`src/rtl/controlador_de_ataque.sv`:
```
// Attack manager for the battleship board: checks each confirmed shot against the
// hidden ship map and tracks hits, shot history, lives and the end of the game.
//
// state   | meaning
// OCIOSO  | just cleared, arms on the next enabled edge
// AGUARDA | waiting for a confirm edge, latches coordinates
// AVALIA  | single-cycle evaluation of the latched shot
// FIM     | game over, confirm pulses ignored until clear
module controlador_de_ataque #(
    parameter int LINHAS        = 7,
    parameter int COLUNAS       = 5,
    parameter int LARGURA_COORD = 3,
    parameter int VIDAS         = 3,
    parameter int LARGURA_VIDA  = 3
) (
    input  logic                      clock,
    input  logic                      reset,
    input  logic                      enable,
    input  logic                      confirmar,
    input  logic [LARGURA_COORD-1:0]  coordColuna,
    input  logic [LARGURA_COORD-1:0]  coordLinha,
    input  logic [LINHAS*COLUNAS-1:0] mapa,
    output logic [LINHAS*COLUNAS-1:0] matriz,
    output logic [LINHAS*COLUNAS-1:0] tiros,
    output logic                      LED_R,
    output logic                      LED_G,
    output logic                      LED_B,
    output logic [LARGURA_VIDA-1:0]   vida,
    output logic                      fim_de_jogo,
    output logic                      vitoria
);

    localparam int N           = LINHAS * COLUNAS;
    localparam int LARGURA_IDX = (N > 1) ? $clog2(N) : 1;

    typedef enum logic [1:0] {OCIOSO, AGUARDA, AVALIA, FIM} estado_t;

    estado_t                  estado, estado_n;
    logic                     confirmar_q;
    logic                     pulso;
    logic [LARGURA_COORD-1:0] col_q, col_n;
    logic [LARGURA_COORD-1:0] lin_q, lin_n;
    logic [N-1:0]             matriz_n, tiros_n;
    logic                     led_r_n, led_g_n, led_b_n;
    logic [LARGURA_VIDA-1:0]  vida_n;
    logic                     fim_n, vitoria_n;
    logic                     valido;
    logic [LARGURA_IDX-1:0]   idx;

    assign pulso  = confirmar & ~confirmar_q;
    assign valido = (int'(col_q) < COLUNAS) && (int'(lin_q) < LINHAS);
    // Index only meaningful when valido; computed in 32 bits so the top cell never wraps.
    assign idx    = LARGURA_IDX'(int'(col_q) * LINHAS + int'(lin_q));

    always_ff @(posedge clock) begin
        if (!reset || !enable) begin
            estado      <= OCIOSO;
            confirmar_q <= 1'b0;
            col_q       <= '0;
            lin_q       <= '0;
            matriz      <= '0;
            tiros       <= '0;
            LED_R       <= 1'b0;
            LED_G       <= 1'b0;
            LED_B       <= 1'b0;
            vida        <= LARGURA_VIDA'(VIDAS);
            fim_de_jogo <= 1'b0;
            vitoria     <= 1'b0;
        end else begin
            estado      <= estado_n;
            confirmar_q <= confirmar;
            col_q       <= col_n;
            lin_q       <= lin_n;
            matriz      <= matriz_n;
            tiros       <= tiros_n;
            LED_R       <= led_r_n;
            LED_G       <= led_g_n;
            LED_B       <= led_b_n;
            vida        <= vida_n;
            fim_de_jogo <= fim_n;
            vitoria     <= vitoria_n;
        end
    end

    always_comb begin
        estado_n  = estado;
        col_n     = col_q;
        lin_n     = lin_q;
        matriz_n  = matriz;
        tiros_n   = tiros;
        led_r_n   = LED_R;
        led_g_n   = LED_G;
        led_b_n   = LED_B;
        vida_n    = vida;
        fim_n     = fim_de_jogo;
        vitoria_n = vitoria;

        case (estado)
            OCIOSO: estado_n = AGUARDA;

            AGUARDA: begin
                if (pulso) begin
                    col_n    = coordColuna;
                    lin_n    = coordLinha;
                    estado_n = AVALIA;
                end
            end

            AVALIA: begin
                if (!valido || tiros[idx]) begin
                    led_r_n = 1'b0;
                    led_g_n = 1'b0;
                    led_b_n = 1'b1;
                end else if (mapa[idx]) begin
                    matriz_n[idx] = 1'b1;
                    tiros_n[idx]  = 1'b1;
                    led_r_n       = 1'b0;
                    led_g_n       = 1'b1;
                    led_b_n       = 1'b0;
                end else begin
                    tiros_n[idx] = 1'b1;
                    led_r_n      = 1'b1;
                    led_g_n      = 1'b0;
                    led_b_n      = 1'b0;
                    if (vida != '0)
                        vida_n = vida - LARGURA_VIDA'(1);
                end

                // End-of-game is judged on the post-update values, victory first.
                if (((matriz_n & mapa) == mapa) && (mapa != '0)) begin
                    vitoria_n = 1'b1;
                    fim_n     = 1'b1;
                    estado_n  = FIM;
                end else if (vida_n == '0) begin
                    fim_n    = 1'b1;
                    estado_n = FIM;
                end else begin
                    estado_n = AGUARDA;
                end
            end

            FIM: fim_n = 1'b1;

            default: estado_n = OCIOSO;
        endcase
    end

endmodule

```
`config.mk`:
```
export PLATFORM = asap7
export DESIGN_NAME = controlador_de_ataque
export DESIGN_NICKNAME = d
export VERILOG_FILES = /design/src/rtl/controlador_de_ataque.sv
export SDC_FILE = /design/constraint.sdc
export NUM_CORES = 1
export LEC_CHECK = 0
export ABC_CLOCK_PERIOD_IN_PS = 1040
export BUFFER_PORTS_ARGS = -buffer_cell BUFx2_ASAP7_75t_R
export CORE_AREA = 1 1 15.8 16
export CORNER = TC
export DETAILED_ROUTE_END_ITERATION = 8
export DIE_AREA = 0 0 16.8 17
export PLACE_DENSITY = 0.71
export SETUP_SLACK_MARGIN = 20.0
export SYNTH_ARGS = -nofsm -noshare
export SYNTH_HDL_FRONTEND = slang
export SYNTH_SLANG_ARGS = --single-unit
```
`constraint.sdc`:
```
# times in ps, capacitances in fF
create_clock -name clock -period 1040 [get_ports clock]
set_input_delay 104 -clock clock [delete_from_list [all_inputs] [get_ports clock]]
set_output_delay 104 -clock clock [all_outputs]
set_load 2 [all_outputs]
```
## Word level (Yosys, flattened, before mapping)

Cells that the tools add are included.

- Bits in registers: 87
- Input port bits: 45
- Output and inout port bits: 78
- Word-level logic and storage cells: 75

- $add $sub $neg: 2
- Multiply operators: 1
- Magnitude comparators: 4
- Equal/unequal tests: 6
- Mux-type cells: 25
- Bitwise logic cells: 6
- Reductions and logical operators: 19

Operator list:

| cell | count |
|---|---|
| 35-bit 2-to-1 mux | 3 |
| 35-bit OR | 2 |
| 35-bit AND | 1 |
| 35-bit equality test | 1 |
| 35-bit nonzero test | 1 |
| 1-bit binary-select mux with 6-bit select | 2 |
| 3-bit 2-to-1 mux | 4 |
| 1-bit 2-to-1 mux | 10 |
| 2-bit AND reduction | 5 |
| 6-bit by 7-bit less-than comparator with 1-bit output, second input constant | 1 |
| 6-bit by 3-bit adder with 6-bit output | 1 |
| 1-bit demux with 6-bit select | 1 |
| 6-bit by 1-bit >= comparator with 1-bit output, second input constant | 1 |
| 3-bit less-than comparator, second input constant | 2 |
| 3-bit by 3-bit multiplier with 6-bit output, second input constant | 1 |
| 2-bit 2-to-1 mux | 3 |
| 2-bit one-hot mux with 3 select lines | 1 |
| 3-bit nonzero test | 2 |
| 2-bit equality test, second input constant | 2 |
| 1-bit logical AND | 3 |
| 1-bit logical NOT | 3 |
| 3-bit logical NOT | 1 |
| 3-bit != test, second input constant | 1 |
| 3-bit by 1-bit subtractor with 3-bit output, second input constant | 1 |
| other kinds (8) | 10 |

## Longest topological paths before layout

Gate-level depths: netlist (run 1).

- Word-level depth: 15
- Depth in mapped cells: 22
- Gate-level depth less buffers: 18

## Least setup slack after synthesis (run 1)

No wires, ideal clock.

- Kind: register to register
- Start: register col_q[0]
- End: register vitoria
- Library setup time: 21.3 ps
- Arrival: 850.6 ps
- Required time: 1018.7 ps
- Path slack: 168.1 ps
- Stages on the path, launching flop included: 23
- Buffers on the path: 4
- Clock period less this slack: 871.9 ps
- Path through: DFFHQNx1 -> INVx1 -> BUFx2 -> FAx1 -> XNOR2x2 -> XNOR2x2 -> INVx1 -> FAx1 -> INVx1 -> BUFx2 -> NAND2x1 -> OR3x1 -> OA211x2 -> OA211x2 -> AO31x2 -> AO221x1 -> BUFx6f -> BUFx6f -> OA31x2 -> OR4x1 -> OR4x1 -> OR5x1 -> OAI21x1

- Longest elaborated chain between the ends: 14
- Elaborated cells on any way between the ends: 23
- Those cells by class: add/sub (1); mul (1); order compare (3); eq/ne (1); mux (9); bitwise (2); reduce/logical (6)

RTL lines:

| what | RTL line | RTL |
|---|---|---|
| start, declared | 41 | `logic [LARGURA_COORD-1:0] col_q, col_n;` |
| start signal, assigned | 72 | `col_q <= col_n;` |
| 3-bit by 3-bit multiplier with 6-bit output | 53 | `assign idx = LARGURA_IDX'(int'(col_q) * LINHAS + int'(lin_q));` |
| 6-bit by 3-bit adder with 6-bit output | 53 |  |
| 6-bit by 7-bit less-than comparator with 1-bit output (not written as such) / 6-bit by 1-bit >= comparator with 1-bit output (equally long branches) | 115 | `matriz_n[idx] = 1'b1;` |
| 1-bit logical AND (not written as such) | 115 |  |
| 1-bit 2-to-1 mux (not written as such) | 115 |  |
| 1-bit demux with 6-bit select | 115 |  |
| 35-bit OR (no source line) | - |  |
| 35-bit 2-to-1 mux | 114 | `end else if (mapa[idx]) begin` |
| 35-bit 2-to-1 mux (*) | 110 | `if (!valido \|\| tiros[idx]) begin` |
| 35-bit 2-to-1 mux (*) | 98 | `case (estado)` |
| 35-bit AND (*) | 130 | `if (((matriz_n & mapa) == mapa) && (mapa != '0)) begin` |
| 35-bit equality test (*) | 130 |  |
| 1-bit logical AND (*) | 130 |  |
| 2-bit AND reduction (no source line) (*) | - |  |
| end signal, assigned | 81 | `vitoria <= vitoria_n;` |
| end, declared | 30 | `output logic vitoria` |

Every way passes the cells marked *; elsewhere a longest branch is shown, timed or not. The select of a mux whose other input is x is not followed.
A chain may end at the register's enable or synchronous reset.

## Worst setup path after layout (run 1)

- Start: register col_q[2]
- End: register matriz[1]

- Longest elaborated chain between the ends: 10
- Elaborated cells on any way between the ends: 19
- Those cells by class: add/sub (1); mul (1); order compare (3); mux (9); bitwise (1); reduce/logical (4)

RTL lines:

| what | RTL line | RTL |
|---|---|---|
| 3-bit by 3-bit multiplier with 6-bit output | 53 |  |
| 6-bit by 3-bit adder with 6-bit output | 53 |  |
| 6-bit by 7-bit less-than comparator with 1-bit output (not written as such) / 6-bit by 1-bit >= comparator with 1-bit output (equally long branches) | 115 |  |
| 1-bit logical AND (not written as such) | 115 |  |
| 1-bit 2-to-1 mux (not written as such) | 115 |  |
| 1-bit demux with 6-bit select | 115 |  |
| 35-bit OR (no source line) | - |  |
| 35-bit 2-to-1 mux | 114 |  |
| 35-bit 2-to-1 mux (*) | 110 |  |
| 35-bit 2-to-1 mux (*) | 98 |  |
| end signal, assigned | 74 | `matriz <= matriz_n;` |
| end, declared | 23 | `output logic [LINHAS*COLUNAS-1:0] matriz,` |

Marks and branches as above.

==> results.yml, run 1 <==
clock_tree:
  cts_tree: "built"
  htreeDepth: 3
  clock_tree.root_cell: "BUFx4"
  post-cts-setup-buffers: 0
  clock_latency_ps: 67
  cts_made_buffers: 9
  cts-resized-gates: 0
  clockBufferDepth: 2
  clock_sinks: 87
  cts.clk_slew.worst_paths_ps: 27
  post_cts_hold_buffer_count: 0
min_path:
  timing.hold.worst_path_depth: 2
  hold_path.class: "in -> reg"
sta:
  timing.final.crit_share: 0.908
  clock-skew-final_ps: 4.82
  hold_viol_final: 0
  fin_worst_hold_slack_ps: 49.7
  timing.final.max_slew_violations: 0
  postLayoutSetupSlackWorst_ps: 95.3
  rsz_0062_raised_after_global_routing: "no"
  fmax_mhz: 1060
  final.setup.tns_ps: 0
  worst_slew_pin_tran_ps: 314
  finalWorstPathRequiredPeriod_ps: 945
  setup_viol: 0
  max_slew_margin: 0.0186
synthesis:
  sequential_element_share_of_the_synthesized_area: 0.282
  ys_top_cells_by_area: "DFFHQNx1 (28%), OA21x2 (9.6%), NAND2x1 (6.7%), NOR2x1 (6.3%), AND2x2 (5.8%)"
  syn-num-nets: 817
  yosys_most_used_dff: "DFFHQNx1"
  post_synth_most_frequent_cells: "INVx1 (93), DFFHQNx1 (87), OA21x2 (85)"
  synth.avg_cell_area_sq_um: 0.117
  synthArstFlopShare: 0
  syn-instance-count: 770
  syn_area_sq_um: 89.9
  ys.warnings.count: 1
  synthMostInstantiatedCell: "INVx1"
  netlist-cell-type-count: 39
  synth.ff_latch_count: 87
  yosysTopAreaCell: "DFFHQNx1"
  top_area_cell_type_share_of_the_netlist_area: 0.282
grt:
  grt_overflow: 0
  first_pass_grt_wire_length_microns: 3650
  first_global_vias: 6556
  gr-usage-all-layers: 0.104
  pin_count_of_the_biggest_net_entering_global_routing: 63
route:
  detailroute.via_count: 7590
  post_detailed_routing_wire_length_microns: 2490
  detail_route.first_pass.iterations: 4
  avgRoutedWirePerCell_microns: 2.56
  drc_errors: 0
  avgViaCountPerCell: 7.79
  ant_nets: 0
  drt-initial-drc-count: 231
placement:
  io_buffer_count: 122
  global_placement_routability_congestion: 0.641
  hpwlAfterDp_microns: 1900
  pre_cts_ws_ps: 109
  placement.cell_area_sq_um: 98.6
  dp.cells: 958
finish:
  layout.cells.non_filler: 974
  nets: 906
  utilization: 0.459
  fillers: 1185
  final_design_area_no_fill_sq_um: 100
  layout-drive-gt1-share: 0.432
  syn2layout_area_growth_pct: 11.7
  antenna_cells: 0
status:
  status: "completed"
power_and_ir_drop:
  power.static_leakage_nw: 96.4
  totalPowerFinal_mw: 0.205
  power_density_mw_per_mm2: 2040
  vdd_ir_drop_max_mv: 0.649
setup_path:
  timing.setup.critical_path_class: "reg -> reg"
  worst-endpoint-required_ps: 1097
  crit_fanout: 28
  cp-end-kind: "register"
  arrival_ps: 1002
  critical_path_launch_point_type: "register"
  reg2regPathDepth: 16
die:
  chip_width_microns: 16.8
  design.core.area_sq_um: 219
  design.portCount: 123
  floorplan.die_area_sq_um: 286
  floorplan.initialDensity: 0.411
  num_rows: 55
  chipHeight_microns: 17
run:
  maxCapViolations: 0
[critical path, cell delays in order, from the launching register on]
cell	delay [ps]
DFFHQNx1	78
FAx1	147
XNOR2x2	55
XNOR2x2	39
INVx1	13
FAx1	71
INVx1	14
BUFx3	37
AND2x2	30
AO221x1	29
OA211x2	36
AOI211x1	20
AO221x1	76
AO221x1	100
OR3x1	115
OA21x2	52
NOR2x1	10
[cell type report]
class / count / area, sq um / area share
tap: 110 / 3.21 / 0.0319
timing repair buffer: 129 / 9.51 / 0.0947
clock inverter: 1 / 0.0729 / 0.000726
multi-input combinational: 538 / 56.3 / 0.561
sequential: 87 / 25.4 / 0.253
inverter: 94 / 4.16 / 0.0414
clock buffer: 15 / 1.79 / 0.0179
[cells by family (layout without fill, tap and decap cells)]
logic type      after synthesis  in the layout  synth area share
simple gates                317            317             0.322
compound gates              207            207             0.278
buf+inv                     145            239            0.0916
flops                        87             87             0.282
xor+xnor                     12             12            0.0216
fa+ha+maj                     2              2           0.00454
[state kept, by name (all words and copies together), names as in the netlist]
register	cells
col_q	3
LED_R	1
confirmar_q	1
LED_G	1
estado	2
matriz	35
vitoria	1
vida	3
fim_de_jogo	1
tiros	35
lin_q	3
LED_B	1
[metal layers]
layer	routed length (microns)	part of all wire	global-route usage
M2	973	0.39	0.251
M3	1100	0.44	0.189
M4	329	0.13	0.0353
M5	91	0.037	0.0337
M6	0	0	0
M7	0	0	0
[where the power goes]
| part | leakage, nW | switching [mW] | internal (mW) |
|---|---|---|---|
| Sequential | 19.0 | 0.000518 | 0.0987 |
| Combinational | 75.0 | 0.0235 | 0.0166 |
| Clock | 2.34 | 0.0342 | 0.0316 |
[cell usage in the layout, fill, tap and decap left out, types with 23 or more instances in the layout]
cell / synthesis / final
AND3x1: 31 / 31
OA211x2: 38 / 38
NOR2x1: 65 / 65
NAND2x1: 69 / 69
INVx1: 93 / 93
OA21x2: 85 / 85
AO21x1: 29 / 29
BUFx2: 44 / 124
AND2x2: 60 / 60
DFFHQNx1: 87 / 87
OR4x1: 23 / 23
OR3x1: 25 / 25
[worst paths after layout]
path | start | slack, ps | endpoint
min reg2reg | vida[2]$_SDFFE_PP0P_ | 51 | vida[2]$_SDFFE_PP0P_
max reg2reg | col_q[2]$_SDFFE_PP0P_ | 95 | matriz[1]$_SDFFE_PP0P_
min | confirmar | 50 | confirmar_q$_SDFF_PP0_
max | col_q[2]$_SDFFE_PP0P_ | 95 | matriz[1]$_SDFFE_PP0P_
No activity file was read; power rests on OpenSTA's default activity.
==> run 2, diff against run 1 <==
--- a/config.mk
+++ b/config.mk
@@ -6,12 +6,12 @@
 export NUM_CORES = 1
 export LEC_CHECK = 0
 export ABC_CLOCK_PERIOD_IN_PS = 1040
-export BUFFER_PORTS_ARGS = -buffer_cell BUFx2_ASAP7_75t_R
 export CORE_AREA = 1 1 15.8 16
 export CORNER = TC
 export DETAILED_ROUTE_END_ITERATION = 8
 export DIE_AREA = 0 0 16.8 17
-export PLACE_DENSITY = 0.71
+export DONT_BUFFER_PORTS = 1
+export PLACE_DENSITY = 0.66
 export SETUP_SLACK_MARGIN = 20.0
 export SYNTH_ARGS = -nofsm -noshare
 export SYNTH_HDL_FRONTEND = slang
==> run 2 against run 1 <==
  * Global-route usage rose by 0.20 points
  * Critical path depth increased by 1
  * Cell area decreased by 9.1%
  * Register-to-register slack is essentially flat
  * Critical path type unchanged
  * Largest power group unchanged
  * Highest routed layer is now M6
==> results.yml, run 2 (synthesis gave the netlist of run 1 again) <==
finish:
  utilization: 0.417
  layout.cells.non_filler: 852
  syn2layout_area_growth_pct: 1.51
  fillers: 1165
  layout-drive-gt1-share: 0.338
  antenna_cells: 0
  nets: 784
  mostFrequentLayoutCells: "INVx1 (93), DFFHQNx1 (87), OA21x2 (85), NAND2x1 (69), NOR2x1 (65)"
  layout_top_registers: "matriz x35, tiros x35"
  commonest_non_fill_non_tap_cell_in_the_layout: "INVx1"
route:
  top_layer_used: "M6"
  drc_errors: 0
  post_detailed_routing_wire_length_microns: 2520
  avgViaCountPerCell: 8.32
  detailroute.wirelength.m4_microns: 386
  m2_length_microns: 901
  ant_nets: 0
  detail_route.first_pass.iterations: 4
  avgRoutedWirePerCell_microns: 2.96
  drt-initial-drc-count: 161
  detailroute.via_count: 7088
  m3_routed_length_microns: 1120
die:
  num_rows: 55
  floorplan.initialDensity: 0.411
  chip_width_microns: 16.8
  design.core.area_sq_um: 219
  floorplan.die_area_sq_um: 286
  chipHeight_microns: 17
  design.portCount: 123
sta:
  max_slew_margin: 0.227
  timing.final.max_slew_violations: 0
  clock-skew-final_ps: 5.13
  hold_viol_final: 0
  setup_viol: 0
  rsz_0062_raised_after_global_routing: "no"
  fmax_mhz: 1060
  worst_slew_pin_tran_ps: 247
  final.setup.tns_ps: 0
  timing.final.crit_share: 0.909
  finalWorstPathRequiredPeriod_ps: 945
clock_tree:
  post_cts_hold_buffer_count: 0
  clockBufferDepth: 2
  cts-resized-gates: 0
  clock_latency_ps: 67
  cts_tree: "built"
  clock_tree.root_cell: "BUFx4"
  htreeDepth: 3
  cts_made_buffers: 9
  post-cts-setup-buffers: 0
  cts.clk_slew.worst_paths_ps: 28
  clock_sinks: 87
setup_path:
  crit_fanout: 17
  critical_path_launch_point_type: "register"
  crit-reg2reg-capture: "vitoria$_SDFFE_PP0P_"
  arrival_ps: 996
  worst-endpoint-required_ps: 1091
  path_cells: "FAx1 > XNOR2x2 > XNOR2x2 > INVx1 > FAx1 > INVx1 > BUFx3 > AO21x1 > OA21x2 > AOI211x1 > AO221x1 > AO221x1 > OA31x2 > OR4x1 > OR5x1 > OR5x1 > OAI21x1"
  worst_r2r_startpoint: "col_q[2]$_SDFFE_PP0P_"
  timing.critical_path.slowest_stage_cell: "FAx1"
  worst-r2r-setup-slack_ps: 95
  timing.setup.critical_path_class: "reg -> reg"
  critPathTopFamily: "compound AO/OA/AOI/OAI gates"
  reg2regPathDepth: 17
  crit_buf_inv: 3
  timing.critical_path.slowest_cell_delay_ps: 145
  cp-end-kind: "register"
placement:
  hpwlAfterDp_microns: 1940
  io_buffer_count: 0
  global_placement_routability_congestion: 0.633
  dp.cells: 836
grt:
  first_global_vias: 6141
  pin_count_of_the_biggest_net_entering_global_routing: 54
  first_pass_grt_wire_length_microns: 3680
  gr-usage-all-layers: 0.106
  grt_overflow: 0
power_and_ir_drop:
  power.static_leakage_nw: 82.5
  power_density_mw_per_mm2: 2130
  p_int_mw: 0.137
  netSwitchingPower_mw: 0.0574
  clock_power_share: 0.306
  combinationalPowerShare: 0.183
  power.share.sequential: 0.511
  vdd_ir_drop_max_mv: 0.737
  fraction_of_power_spent_switching_nets: 0.296
min_path:
  timing.hold.worst.start: "confirmar"
  worstHoldEndpoint: "confirmar_q$_SDFF_PP0_"
  timing.hold.worst_path_depth: 1
  hold_path.class: "in -> reg"
run:
  maxCapViolations: 0
status:
  status: "completed"
## run 2: changes by cell type in the layout (fill, tap and decap cells not counted)
cell    before  now
BUFx10       3    1
BUFx2      124    2
BUFx4f       1    0
INVx3        1    2
INVx5        0    2
## run 2: stage by stage
stage          cell area [sq um]  total power [mW]  setup slack (ps)  hold WS [ps]
4_1_cts                     91.3             0.194               103          31.2
3_3_place_gp                89.7             0.139               119          51.2
6_report                    91.3             0.194              95.1          32.3
2_1_floorplan               89.9             0.137               168          49.9
3_5_place_dp                89.7             0.138               107          51.6
5_1_grt                     91.3             0.198              66.2          27.5
## run 2: power groups by stage
stage,Clock (mW),Sequential (mW),Combinational (mW)
2_1_floorplan,0,0.103,0.0335
3_3_place_gp,0,0.104,0.0350
3_5_place_dp,0,0.104,0.0350
4_1_cts,0.0599,0.0992,0.0350
5_1_grt,0.0627,0.0992,0.0366
6_report,0.0594,0.0992,0.0355
## run 2: final cells by class
cell class	count	area (sq um)	area share
Multi-Input combinational cell	538	56.3	0.617
Sequential cell	87	25.4	0.278
Inverter	94	4.16	0.0455
Tap cell	110	3.21	0.0351
Clock buffer	12	1.27	0.0139
Timing Repair Buffer	7	0.612	0.00671
Clock inverter	4	0.350	0.00383
## run 2: worst max-delay path by stage
stage | from | cells past startpoint | to
floorplan | col_q[0]$_SDFFE_PP0P_ | 22 | vitoria$_SDFFE_PP0P_
global placement | col_q[2]$_SDFFE_PP0P_ | 17 | fim_de_jogo$_SDFFE_PP0P_
detailed placement | col_q[2]$_SDFFE_PP0P_ | 17 | fim_de_jogo$_SDFFE_PP0P_
CTS | col_q[2]$_SDFFE_PP0P_ | 17 | vitoria$_SDFFE_PP0P_
global route | col_q[2]$_SDFFE_PP0P_ | 17 | vitoria$_SDFFE_PP0P_
finish | col_q[2]$_SDFFE_PP0P_ | 17 | vitoria$_SDFFE_PP0P_
## run 2: routing by layer
layer | up-vias | GRT usage
M6 | 0 | 0
M2 | 3786 | 0.239
M3 | 618 | 0.195
M4 | 101 | 0.0521
M1 | 2579 | -
M7 | - | 0
M5 | 4 | 0.0330
## run 2: worst reg2reg max path: cells and delay by family (launching register included)
family / cells / stage delay, ps
AOI/OAI and AO/OA: 7 / 303
adders and majority gates: 2 / 225
and+or+nand+nor: 3 / 150
xor gates and xnor gates: 2 / 88
buffers and inverters: 3 / 85
DFF: 1 / 78
